<file path="src/rtl/uart_tx_pkg.sv">
`default_nettype none
// ============================================================================
//  Module      : uart_tx_pkg
//  Description : Shared definitions for the UART transmit controller: FSM
//                state encoding, line-select constants used by both the
//                controller and the line multiplexer, and the state-to-select
//                decode.
//  Revision    : 1.0 - initial release
// ============================================================================
package uart_tx_pkg;

    // Transmit FSM states
    typedef enum logic [2:0] {
        ST_IDLE   = 3'd0,
        ST_START  = 3'd1,
        ST_DATA   = 3'd2,
        ST_PARITY = 3'd3,
        ST_STOP   = 3'd4
    } tx_state_e;

    // Line multiplexer select codes
    localparam logic [1:0] MUX_START = 2'b00;  // start bit, line low
    localparam logic [1:0] MUX_STOP  = 2'b01;  // stop bit / idle, line high
    localparam logic [1:0] MUX_DATA  = 2'b10;  // serializer output
    localparam logic [1:0] MUX_PAR   = 2'b11;  // parity unit output

    // Line select for a given state; idle shares the stop code so the line rests high
    function automatic logic [1:0] mux_sel_for(input tx_state_e st);
        logic [1:0] sel;
        sel = MUX_STOP;
        case (st)
            ST_START:  sel = MUX_START;
            ST_DATA:   sel = MUX_DATA;
            ST_PARITY: sel = MUX_PAR;
            default:   sel = MUX_STOP;
        endcase
        return sel;
    endfunction

endpackage : uart_tx_pkg
`default_nettype wire

</file>
<file path="src/rtl/uart_tx_ctrl.sv">
`default_nettype none
// ============================================================================
//  Module      : uart_tx_ctrl
//  Description : UART transmit controller. Sequences START, DATA_WIDTH data
//                bits, optional PARITY and STOP, one bit per CLK cycle, and
//                drives the serializer, parity unit and line multiplexer.
//                Build option UART_TX_PARITY_EN: when defined, the PARITY
//                state and PAR_EN/PAR_TYP latching are present; otherwise
//                frames carry no parity bit and par_load/par_typ_q are 0.
//  Revision    : 1.0 - initial release
// ============================================================================
module uart_tx_ctrl
    import uart_tx_pkg::*;
#(
    parameter int DATA_WIDTH = 8
) (
    input  logic       CLK,
    input  logic       RST,
    input  logic       Data_Valid,
    input  logic       PAR_EN,
    input  logic       PAR_TYP,
    output logic       ser_load,
    output logic       ser_shift,
    output logic       par_load,
    output logic       par_typ_q,
    output logic [1:0] mux_sel,
    output logic       busy
);

    localparam int              CNT_W    = (DATA_WIDTH > 1) ? $clog2(DATA_WIDTH) : 1;
    localparam logic [CNT_W-1:0] CNT_LAST = CNT_W'(DATA_WIDTH - 1);

    tx_state_e        state_q,     state_d;
    logic [CNT_W-1:0] cnt_q,       cnt_d;
    logic [1:0]       mux_sel_q,   mux_sel_d;
    logic             busy_q,      busy_d;
    logic             ser_shift_q, ser_shift_d;
    logic             accept;

`ifdef UART_TX_PARITY_EN
    logic             par_en_q,      par_en_d;
    logic             par_typ_lat_q, par_typ_lat_d;
`else
    logic             unused_par_inputs;
    assign unused_par_inputs = PAR_EN ^ PAR_TYP;
`endif

    // A request is taken only in IDLE or STOP; gated by reset so no load strobe escapes while held in reset
    always_comb begin
        accept = RST && Data_Valid && ((state_q == ST_IDLE) || (state_q == ST_STOP));
    end

    // Next-state, bit-counter and registered-output decode
    always_comb begin
        state_d = state_q;
        cnt_d   = cnt_q;
`ifdef UART_TX_PARITY_EN
        par_en_d      = par_en_q;
        par_typ_lat_d = par_typ_lat_q;
        if (accept) begin
            par_en_d      = PAR_EN;
            par_typ_lat_d = PAR_TYP;
        end
`endif
        case (state_q)
            ST_IDLE: begin
                if (accept) begin
                    state_d = ST_START;
                end
            end
            ST_START: begin
                state_d = ST_DATA;
                cnt_d   = '0;
            end
            ST_DATA: begin
                if (cnt_q == CNT_LAST) begin
`ifdef UART_TX_PARITY_EN
                    state_d = par_en_q ? ST_PARITY : ST_STOP;
`else
                    state_d = ST_STOP;
`endif
                end else begin
                    cnt_d = cnt_q + 1'b1;
                end
            end
`ifdef UART_TX_PARITY_EN
            ST_PARITY: begin
                state_d = ST_STOP;
            end
`endif
            ST_STOP: begin
                state_d = accept ? ST_START : ST_IDLE;
            end
            default: begin
                state_d = ST_IDLE;
            end
        endcase

        // Moore outputs are decoded from the next state so they are glitch-free flops
        mux_sel_d   = mux_sel_for(state_d);
        busy_d      = (state_d != ST_IDLE);
        ser_shift_d = (state_d == ST_DATA);
    end

    // State, counter and output registers; reset returns the line high at once
    always_ff @(posedge CLK or negedge RST) begin
        if (!RST) begin
            state_q       <= ST_IDLE;
            cnt_q         <= '0;
            mux_sel_q     <= MUX_STOP;
            busy_q        <= 1'b0;
            ser_shift_q   <= 1'b0;
`ifdef UART_TX_PARITY_EN
            par_en_q      <= 1'b0;
            par_typ_lat_q <= 1'b0;
`endif
        end else begin
            state_q       <= state_d;
            cnt_q         <= cnt_d;
            mux_sel_q     <= mux_sel_d;
            busy_q        <= busy_d;
            ser_shift_q   <= ser_shift_d;
`ifdef UART_TX_PARITY_EN
            par_en_q      <= par_en_d;
            par_typ_lat_q <= par_typ_lat_d;
`endif
        end
    end

    // Load strobes fire in the accept cycle so the serializer and parity unit
    // capture on the same edge that moves the FSM to START. The parity type is
    // passed through during that cycle so the parity unit sees the new value
    // at its capture edge, and holds the latched value for the rest of the frame.
    always_comb begin
        ser_load  = accept;
`ifdef UART_TX_PARITY_EN
        par_load  = accept;
        par_typ_q = accept ? PAR_TYP : par_typ_lat_q;
`else
        par_load  = 1'b0;
        par_typ_q = 1'b0;
`endif
    end

    assign mux_sel   = mux_sel_q;
    assign busy      = busy_q;
    assign ser_shift = ser_shift_q;

endmodule : uart_tx_ctrl
`default_nettype wire

</file>
<file path="config.mk">
export PLATFORM = asap7
export DESIGN_NAME = uart_tx_ctrl
export DESIGN_NICKNAME = d
export VERILOG_FILES = /design/src/rtl/uart_tx_pkg.sv /design/src/rtl/uart_tx_ctrl.sv
export SDC_FILE = /design/constraint.sdc
export NUM_CORES = 1
export LEC_CHECK = 0
export BUFFER_PORTS_ARGS = -buffer_cell BUFx2_ASAP7_75t_R
export CAP_MARGIN = 20
export CORE_UTILIZATION = 35
export CORNER = TC
export CTS_CLUSTER_DIAMETER = 20
export DETAILED_ROUTE_END_ITERATION = 10
export SKIP_CTS_REPAIR_TIMING = 1
export SLEW_MARGIN = 10
export SYNTH_ARGS = -nofsm -noshare
export SYNTH_HDL_FRONTEND = slang
export SYNTH_SLANG_ARGS = --single-unit
</file>
<file path="constraint.sdc">
# times in ps, capacitances in fF
create_clock -name CLK -period 270 [get_ports CLK]
set_clock_uncertainty 15 [all_clocks]
set_input_delay 81 -clock CLK [delete_from_list [all_inputs] [get_ports CLK]]
set_output_delay 81 -clock CLK [all_outputs]
set_load 2 [all_outputs]
</file>
After elaboration in Yosys (flattened, before gate mapping)
Cells that the tools add are included.
{"block": "op_classes", "n_reduce_logical": 7, "n_addsub": 1, "muxes": 7, "eq_ne": 8}
{"operator": "case mux 3 bit (4 select lines)", "n": 1}
{"operator": "equality test 3 x 2 -> 1 bit, second input constant", "n": 3}
{"operator": "2-to-1 mux 3 bit", "n": 3}
{"operator": "equality test 3 x 1 -> 1 bit, second input constant", "n": 2}
{"operator": "equality test 3 bit, second input constant", "n": 2}
{"operator": "case mux 2 bit (3 select lines)", "n": 1}
{"operator": "case mux 3 bit (2 select lines)", "n": 1}
{"operator": "adder 3 x 1 -> 3 bit, second input constant", "n": 1}
{"operator": "logical NOT 3 bit", "n": 1}
{"operator": "nonzero test 3 bit", "n": 1}
{"operator": "logical AND 1 bit", "n": 2}
{"operator": "!= test 2 bit, second input constant", "n": 1}
{"operator": "AND reduction 2 bit", "n": 1}
{"operator": "nonzero test 2 bit", "n": 1}
{"operator": "logical OR 1 bit", "n": 1}
{"operator": "2-to-1 mux 1 bit", "n": 1}
{"block": "totals", "elab_cells": 28, "out_inout_bits": 7, "regBits": 10}

Depth between registers and ports, before layout
Gate-level depths: netlist (run 1).
{"block": "logic_depth", "word_depth": 7, "depth_mapped": 4, "depth_no_buf": 3}

Least setup slack after synthesis (run 1)
Ideal clock, no wire load.
{"block": "synth_timing", "kind": "reg2out", "from": "register state_q[0]", "to": "output ser_load", "t_required_ps": 174.0, "stages_incl_launch_ff": 3, "path_buffers": 1, "path_slack_ps": 39.2, "t_arrival_ps": 134.8, "cell_sequence": "DFFASRHQNx1 > AND4x1 > BUFx6f"}
{"block": "synth_between", "elab_chain_len": 3, "word_cells_on_any_way": 4, "cone_classes": "1 x eq/ne; 3 x reduce/logical"}
{"element": "start: declaration", "line_no": "uart_tx_ctrl.sv:33", "rtl": "tx_state_e state_q, state_d;"}
{"element": "start signal: assignment", "line_no": "uart_tx_ctrl.sv:118", "rtl": "state_q <= state_d;"}
{"element": "equality test 3 bit / logical NOT 3 bit (equally long branches)", "line_no": "uart_tx_ctrl.sv:50", "rtl": "accept = RST && Data_Valid && ((state_q == ST_IDLE) || (state_q == ST_STOP));"}
{"element": "logical OR 1 bit (*)", "line_no": "uart_tx_ctrl.sv:50"}
{"element": "logical AND 1 bit (*)", "line_no": "uart_tx_ctrl.sv:50"}
{"element": "end: declaration", "line_no": "uart_tx_ctrl.sv:22", "rtl": "output logic ser_load,"}
Mark *: on every way between the ends. The rest lies on a longest branch, timed or not.

==> results of run 1 <==
## per-stage QoR
step           cell area, µm²  utilization  setup WS [ps]  std cells
3_3_place_gp            8.296       0.4390          20.52         91
5_1_grt                 8.617       0.4560         0.1612         95
2_1_floorplan           7.159            -          39.17         54
6_report                8.617       0.4560          4.483         95
3_5_place_dp            8.296       0.4390          20.82         91
4_1_cts                 8.515       0.4506          3.566         94
## routing by layer
layer	GRT usage	up-vias	routed length, µm
M3	0.05633	18	44
M6	0	0	0
M1	-	173	-
M7	0	-	0
M5	0.03002	0	7
M2	0.06250	246	40
M4	0.01313	11	6
## power breakdown
group / switching [W] / leakage [nW] / internal, W / total (W)
clock network: 0.0000121 / 0.205 / 0.0000114 / 0.0000235
logic: 0.0000406 / 3.67 / 0.0000462 / 0.0000868
registers: 0.0000147 / 1.36 / 0.0000536 / 0.0000684
## cells by family after synthesis
kind of cell	count (synthesis)	synth area share
compound gates	9	0.1991
simple gates	14	0.1970
buf+inv	13	0.1456
other cells	2	0.01285
flops	8	0.4454
## sequential cells by signal, summed over array words and instances, names as in the netlist
name,cells
mux_sel,2
state_q,2
cnt_q,3
busy,1
## critical path, cell delays in order (launching register included)
cell	delay [ps]
DFFASRHQNx1	69
AND4x1	40
BUFx3	22
## path summary, 6_finish.rpt
path / end
worst max-delay path: ser_load
worst max register to register: cnt_q[1]
min in group CLK: cnt_q[2]
worst min-delay path: cnt_q[0]
max in group asynchronous: mux_sel[0]
worst min register to register: cnt_q[2]
## cell type report
type,count,area (µm²)
Fill cell,94,10.28
Inverter,7,0.3353
Tie cell,10,0.4374
Timing Repair Buffer,12,0.9623
Clock buffer,3,0.2187
Tap cell,32,0.9331
Multi-Input combinational cell,23,2.697
Sequential cell,8,3.033
## synth_stat cells, types with 2 or more instances
master and instances:
AND2x2 2, AND3x1 2, BUFx2 3, BUFx6f 3
DFFASRHQNx1 8, INVx1 6, OAI21x1 2, OR2x2 2
OR3x1 3
==> Flow_metrics.wiki, run 1 <==
{| class="wikitable"
! Metric !! Value
|-
| Buffers added on ports || 7
|-
| Vias per Instance || 4.716
|-
| Leak Pwr || 5.235 nW
|-
| Type of the tightest min-delay check || input port to async pin
|-
| Global-route wire length before repair || 163 µm
|-
| TritonCTS sink count || 8
|-
| Headroom to the max-slew limit || 0.7595
|-
| Diode count || 0
|-
| Insertion delay to the later sink of the worst-skew pair || 38 ps
|-
| Full die area || 41.09 µm²
|-
| Start-to-end type of the worst setup path || register to output port
|-
| Most frequent cells in the layout || BUFx2, DFFASRHQNx1, TIEHIx1, INVx1, BUFx3
|-
| Clock Pin Slew Worst Setup and Hold Paths || 16 ps
|-
| Maximum net fanout on the critical path || 3
|-
| Fraction of post-synthesis cell area in the top cell type by area || 0.4454
|-
| Gate count of the mapped netlist || 46
|-
| Top cell type by total area after synthesis || DFFASRHQNx1
|-
| Max Clk Rate || 3766 MHz
|-
| Largest net degree at the start of global routing || 9
|-
| Y dimension of the die || 6.410 µm
|-
| Vias || 448
|-
| X dimension of the die || 6.410 µm
|-
| Final worst path period need || 265.5 ps
|-
| RD Place Congestion || 0.4644
|-
| DRC violation count after routing || 0
|-
| Number of levels in the clock H-tree || 1
|-
| Synth Cell Area || 6.809 µm²
|-
| Period Utilization, post-route || 0.9834
|-
| Unique masters post-synth || 24
|-
| Routed Wire Length || 98 µm
|-
| Layout cell share with drive strength beyond 1 || 0.4127
|-
| YS warnings || 1
|-
| Reg-to-Reg Start || mux_sel[1]
|-
| Via count of the first global-routing pass || 412
|-
| Primary flip-flop cell chosen by synthesis mapping || DFFASRHQNx1
|-
| Data arrival time of the worst path || 170 ps
|-
| Top area cells in the synthesized netlist || DFFASRHQNx1, BUFx6f, INVx1, OR3x1, AO31x2
|-
| Overall Power || 0.0001786 W
|-
| Initial core utilization || 0.3603
|-
| Flip-flop and latch count after synthesis || 8
|-
| Number of iterations in the first detailed-routing pass || 2
|-
| CTS Buf Count || 3
|-
| Number of standard-cell rows in the floorplan || 16
|-
| Cell Pwr Density || 20730 mW/mm²
|-
| Mean routed wirelength per cell || 1.032 µm
|-
| Actual slew at the worst max-slew pin || 76.97 ps
|-
| Number of failing setup endpoints in the final timing report || 0
|-
| Total Neg Setup Slack || 0 ps
|-
| Root Buffer Master || BUFx2
|-
| Slack of the worst reg-to-reg path || 52 ps
|-
| Startpoint type of the worst setup path || register
|-
| Cell depth of the worst flop-to-flop path || 5
|-
| Number of I/O pins || 12
|-
| Required time worst endpoint || 174 ps
|-
| Final hold slack || 37.54 ps
|-
| Result of the run || finished clean
|-
| Initial drt markers || 10
|-
| CTS tree || built
|-
| Final Hold Viols || 0
|-
| Fraction of the yosys area taken by sequential cells || 0.4454
|-
| Layout Nets || 70
|-
| Mean Syn Cell Area || 0.1480 µm²
|-
| Estimated wirelength of the detail-placed design || 77.40 µm
|-
| Clock tree buffer depth || 2
|-
| Total routing usage reported by global routing || 0.03238
|-
| Placeable core region || 18.90 µm²
|-
| Unrepaired setup endpoints after global routing || false
|-
| Commonest non-fill, non-tap cell in the layout || BUFx2
|-
| Remaining global-route overflow || 0
|-
| DRT antenna net count || 0
|-
| Critical path origin || mux_sel[1]
|-
| Max Cap Violations || 0
|-
| Max-slew violation count || 0
|-
| Setup crit end kind || output port
|-
| Area growth from synthesis to final layout || 26.55%
|-
| Peak ir drop on the vdd network || 6.495 mV
|-
| Async set-or-reset flop fraction in the synthesized netlist || 1.000
|}
Power figures use the tool's default switching activity.
==> inputs of run 2 (changes only) <==
--- a/config.mk
+++ b/config.mk
@@ -5,7 +5,7 @@
 export SDC_FILE = /design/constraint.sdc
 export NUM_CORES = 1
 export LEC_CHECK = 0
-export BUFFER_PORTS_ARGS = -buffer_cell BUFx2_ASAP7_75t_R
+export BUFFER_PORTS_ARGS = -buffer_cell BUFx3_ASAP7_75t_R
 export CAP_MARGIN = 20
 export CORE_UTILIZATION = 35
 export CORNER = TC
==> constraint.sdc (replaced) <==
# times in ps, capacitances in fF
create_clock -name CLK -period 230 [get_ports CLK]
set_clock_uncertainty 15 [all_clocks]
set_input_delay 69 -clock CLK [delete_from_list [all_inputs] [get_ports CLK]]
set_output_delay 69 -clock CLK [all_outputs]
set_load 2 [all_outputs]
==> Flow_metrics.wiki, run 2 (synthesized netlist as in run 1, its figures left out) <==
{| class="wikitable"
! Metric !! Value
|-
| Total Neg Setup Slack || -29.98 ps
|-
| Final Hold Viols || 0
|-
| Clock tree buffer depth || 2
|-
| Mean routed wirelength per cell || 1.062 µm
|-
| Insertion delay to the later sink of the worst-skew pair || 37 ps
|-
| Initial drt markers || 6
|-
| DRC violation count after routing || 0
|-
| Root Buffer Master || BUFx2
|-
| Number of I/O pins || 12
|-
| Max Cap Violations || 0
|-
| Max FFs per register || 3
|-
| CTS tree || built
|-
| Startpoint type of the worst setup path || register
|-
| Leak Pwr || 6.160 nW
|-
| Cell Pwr Density || 25250 mW/mm²
|-
| Routed Wire Length || 103 µm
|-
| Total routing usage reported by global routing || 0.03538
|-
| Max-slew violation count || 0
|-
| Count of placed standard cells in the final layout, fillers left out || 97
|-
| Number of standard-cell rows in the floorplan || 16
|-
| Placeable core region || 18.90 µm²
|-
| TritonCTS sink count || 8
|-
| Most frequent cells in the layout || BUFx3, DFFASRHQNx1, TIEHIx1, INVx1
|-
| Final core utilization || 0.4815
|-
| Vias || 450
|-
| Max Clk Rate || 4108 MHz
|-
| Period Utilization, post-route || 1.058
|-
| Global-route wire length before repair || 173 µm
|-
| Type of the tightest min-delay check || input port to async pin
|-
| Estimated wirelength of the detail-placed design || 80.30 µm
|-
| Required time worst endpoint || 146 ps
|-
| Result of the run || complete, but fails checks
|-
| X dimension of the die || 6.410 µm
|-
| Layout cell share with drive strength beyond 1 || 0.4308
|-
| Largest net degree at the start of global routing || 9
|-
| Final setup margin || -13.43 ps
|-
| Headroom to the max-slew limit || 0.7606
|-
| CTS Buf Count || 3
|-
| Unrepaired setup endpoints after global routing || true
|-
| Final worst path period need || 243.4 ps
|-
| Reg with most FFs || cnt_q
|-
| Data arrival time of the worst path || 159 ps
|-
| Commonest non-fill, non-tap cell in the layout || BUFx3
|-
| Worst-case setup slack after placement || 8.616 ps
|-
| Actual slew at the worst max-slew pin || 76.61 ps
|-
| Via count of the first global-routing pass || 410
|-
| Number of failing setup endpoints in the final timing report || 3
|-
| Vias per Instance || 4.639
|-
| Failing checks || negative setup slack
|-
| DRT antenna net count || 0
|-
| Diode count || 0
|-
| Initial core utilization || 0.3603
|-
| Number of iterations in the first detailed-routing pass || 3
|-
| Layout Nets || 72
|-
| Area growth from synthesis to final layout || 33.62%
|-
| Y dimension of the die || 6.410 µm
|-
| Setup crit end kind || output port
|-
| Peak ir drop on the vdd network || 8.808 mV
|-
| Clock Pin Slew Worst Setup and Hold Paths || 16 ps
|-
| RD Place Congestion || 0.4657
|-
| Maximum net fanout on the critical path || 2
|-
| Number of levels in the clock H-tree || 1
|-
| Full die area || 41.09 µm²
|-
| Buffers added on ports || 7
|-
| Number of cells in the design after placement || 92
|-
| Start-to-end type of the worst setup path || register to output port
|-
| Remaining global-route overflow || 0
|}
-- run 2: changes by cell type in the layout (fill, tap and decap cells not counted), sizes merged --
cell,previous run,this run
BUF,15,17
-- run 2: final timing paths --
path,cells after the start,slack (ps),start,end
worst max-delay path,2,-13,mux_sel[1],ser_load
worst min-delay path,2,24,RST,cnt_q[0]
worst max register to register,5,17,mux_sel[1],cnt_q[1]
worst min register to register,2,60,cnt_q[2],cnt_q[2]
max in group asynchronous,2,150,RST,mux_sel[0]
min in group CLK,3,52,Data_Valid,state_q[0]
-- run 2: through the flow --
stage / hold WS, ps / total power, W / cell area (µm²)
final: 23.95 / 0.0002297 / 9.098
after global routing: 21.83 / 0.0002389 / 9.098
after CTS: 23.41 / 0.0002173 / 8.763
after detailed placement: 61.21 / 0.0001901 / 8.544
after global placement: 60.35 / 0.0001899 / 8.544
after floorplan: 27.33 / 0.0001674 / 7.159
-- run 2: cell type report --
cell class	instances	area, µm²
Tap cell	32	0.9331
Clock buffer	3	0.2187
Inverter	7	0.3791
Timing Repair Buffer	14	1.400
Multi-Input combinational cell	23	2.697
Tie cell	10	0.4374
Fill cell	94	9.798
Sequential cell	8	3.033
-- run 2: worst max-delay path, cell delays in order (launching register included) --
cell and delay, ps:
DFFASRHQNx1 63, AND4x1 37, BUFx3 22
-- run 2: report_power, final --
group	switching [W]	internal, W
combinational	0.0000537	0.0000697
sequential	0.0000161	0.0000630
clock	0.0000139	0.0000133
total	0.0000837	0.000146
-- run 2: per-layer routing --
| layer | routed length [µm] | global-route usage | share of wire |
|---|---|---|---|
| M2 | 41 | 0.06887 | 0.40 |
| M3 | 44 | 0.06019 | 0.43 |
| M4 | 8 | 0.01616 | 0.078 |
| M5 | 8 | 0.03209 | 0.078 |
| M6 | 0 | 0 | 0 |
| M7 | 0 | 0 | 0 |
==> inputs of run 3 (changes only) <==
--- a/config.mk
+++ b/config.mk
@@ -7,10 +7,14 @@
 export LEC_CHECK = 0
 export BUFFER_PORTS_ARGS = -buffer_cell BUFx3_ASAP7_75t_R
 export CAP_MARGIN = 20
+export CELL_PAD_IN_SITES_DETAIL_PLACEMENT = 1
+export CELL_PAD_IN_SITES_GLOBAL_PLACEMENT = 1
 export CORE_UTILIZATION = 35
 export CORNER = TC
+export CTS_BUF_LIST = BUFx8_ASAP7_75t_R
 export CTS_CLUSTER_DIAMETER = 20
 export DETAILED_ROUTE_END_ITERATION = 10
+export PLACE_DENSITY_LB_ADDON = 0.1
 export SKIP_CTS_REPAIR_TIMING = 1
 export SLEW_MARGIN = 10
 export SYNTH_ARGS = -nofsm -noshare
==> Flow_metrics.wiki, run 3 (synthesized netlist as in run 1, its figures left out) <==
{| class="wikitable"
! Metric !! Value
|-
| Result of the run || complete, but fails checks
|-
| Failing checks || negative setup slack
|-
| Clock tree buffer depth || 2
|-
| Type of the tightest min-delay check || input port to async pin
|-
| Number of I/O pins || 12
|-
| Final hold slack || 21.60 ps
|-
| Number of standard-cell rows in the floorplan || 16
|-
| M4 routed WL || 8 µm
|-
| Remaining global-route overflow || 0
|-
| Headroom to the max-slew limit || 0.7826
|-
| RD Place Congestion || 0.4700
|-
| Buffers added on ports || 7
|-
| Unrepaired setup endpoints after global routing || true
|-
| Worst path cell trace || AND4x1, BUFx3
|-
| Crit path max-delay cell type || DFFASRHQNx1
|-
| Insertion delay to the later sink of the worst-skew pair || 41 ps
|-
| Full die area || 41.09 µm²
|-
| Period Utilization, post-route || 1.079
|-
| Via count of the first global-routing pass || 470
|-
| Commonest non-fill, non-tap cell in the layout || BUFx3
|-
| Clock Pin Slew Worst Setup and Hold Paths || 10 ps
|-
| DRC violation count after routing || 0
|-
| Most frequent cells in the layout || BUFx3, DFFASRHQNx1, TIEHIx1, INVx1
|-
| Mean routed wirelength per cell || 1.204 µm
|-
| Cell Pwr Density || 27630 mW/mm²
|-
| Final setup margin || -18.06 ps
|-
| WL M2 || 48 µm
|-
| Required time worst endpoint || 146 ps
|-
| Routed Wire Length || 118 µm
|-
| Buf+Inv Stages, Crit Path || 1
|-
| Setup crit end kind || output port
|-
| CTS Buf Count || 3
|-
| Max Cap Violations || 0
|-
| Area growth from synthesis to final layout || 37.90%
|-
| Leak Pwr || 6.661 nW
|-
| Vias || 457
|-
| Max-slew violation count || 0
|-
| Layout cell share with drive strength beyond 1 || 0.4394
|-
| Diode count || 0
|-
| Number of iterations in the first detailed-routing pass || 2
|-
| Layout Nets || 73
|-
| Peak ir drop on the vdd network || 7.138 mV
|-
| Estimated wirelength of the detail-placed design || 91.30 µm
|-
| CP top delay family || flip-flops
|-
| Total routing usage reported by global routing || 0.03980
|-
| Initial drt markers || 3
|-
| Max FFs per register || 3
|-
| DRT antenna net count || 0
|-
| Root Buffer Master || BUFx8
|-
| Slack of the worst reg-to-reg path || 28 ps
|-
| Final worst path period need || 248.1 ps
|-
| Actual slew at the worst max-slew pin || 69.56 ps
|-
| Largest net degree at the start of global routing || 9
|-
| Top layer used by detailed routing || M5
|-
| Vias per Instance || 4.663
|-
| Start-to-end type of the worst setup path || register to output port
|-
| Critical path's largest stage delay || 62 ps
|-
| CTS tree || built
|-
| TritonCTS sink count || 8
|-
| Global-route wire length before repair || 204 µm
|-
| Total Neg Setup Slack || -45.15 ps
|-
| X dimension of the die || 6.410 µm
|-
| Number of levels in the clock H-tree || 1
|-
| Final Hold Viols || 0
|-
| Data arrival time of the worst path || 164 ps
|-
| Number of failing setup endpoints in the final timing report || 3
|-
| Wire length on M3 || 58 µm
|-
| Placeable core region || 18.90 µm²
|-
| Maximum net fanout on the critical path || 3
|-
| Y dimension of the die || 6.410 µm
|-
| Max Clk Rate || 4031 MHz
|-
| Initial core utilization || 0.3603
|-
| Startpoint type of the worst setup path || register
|-
| Reg with most FFs || cnt_q
|}
## run 3: path summary, 6_finish.rpt
check                           start  cells after the start          to
setup / recovery           mux_sel[1]                      2    ser_load
hold / removal                    RST                      2  mux_sel[1]
setup reg to reg           mux_sel[1]                      5  mux_sel[1]
hold reg to reg              cnt_q[2]                      2    cnt_q[2]
max in group asynchronous         RST                      2  mux_sel[0]
min in group CLK           Data_Valid                      3  state_q[0]
## run 3: power breakdown
part | switching, W | internal, W | leakage [nW] | total [W]
clock network | 0.0000147 | 0.0000440 | 0.716 | 0.0000587
registers | 0.0000167 | 0.0000632 | 1.36 | 0.0000799
logic | 0.0000532 | 0.0000677 | 4.58 | 0.000121
## run 3: layout make-up
| class | instances | area [µm²] |
|---|---|---|
| inverter | 7 | 0.3353 |
| tap | 32 | 0.9331 |
| tie | 10 | 0.4374 |
| timing repair buffer | 15 | 1.429 |
| multi-input combinational | 23 | 2.697 |
| sequential | 8 | 3.033 |
| clock buffer | 3 | 0.5249 |
| fill | 137 | 9.506 |
## run 3: per-stage QoR
stage	area (µm²)	worst slack (ps)	utilization	power, W	std cells
floorplan	7.159	11.17	-	0.0001674	54
global placement	8.573	8.747	0.4537	0.0001893	93
detailed placement	8.573	8.604	0.4537	0.0001899	93
CTS	9.098	-25.40	0.4815	0.0002489	96
global route	9.390	-22.37	0.4969	0.0002686	98
finish	9.390	-18.06	0.4969	0.0002594	98
## run 3: routing by layer
metal / track usage / vias up
M5: 0.01967 / 0
M2: 0.08356 / 250
M3: 0.07562 / 21
M7: 0 / -
M1: - / 179
M4: 0.01717 / 7
M6: 0 / 0
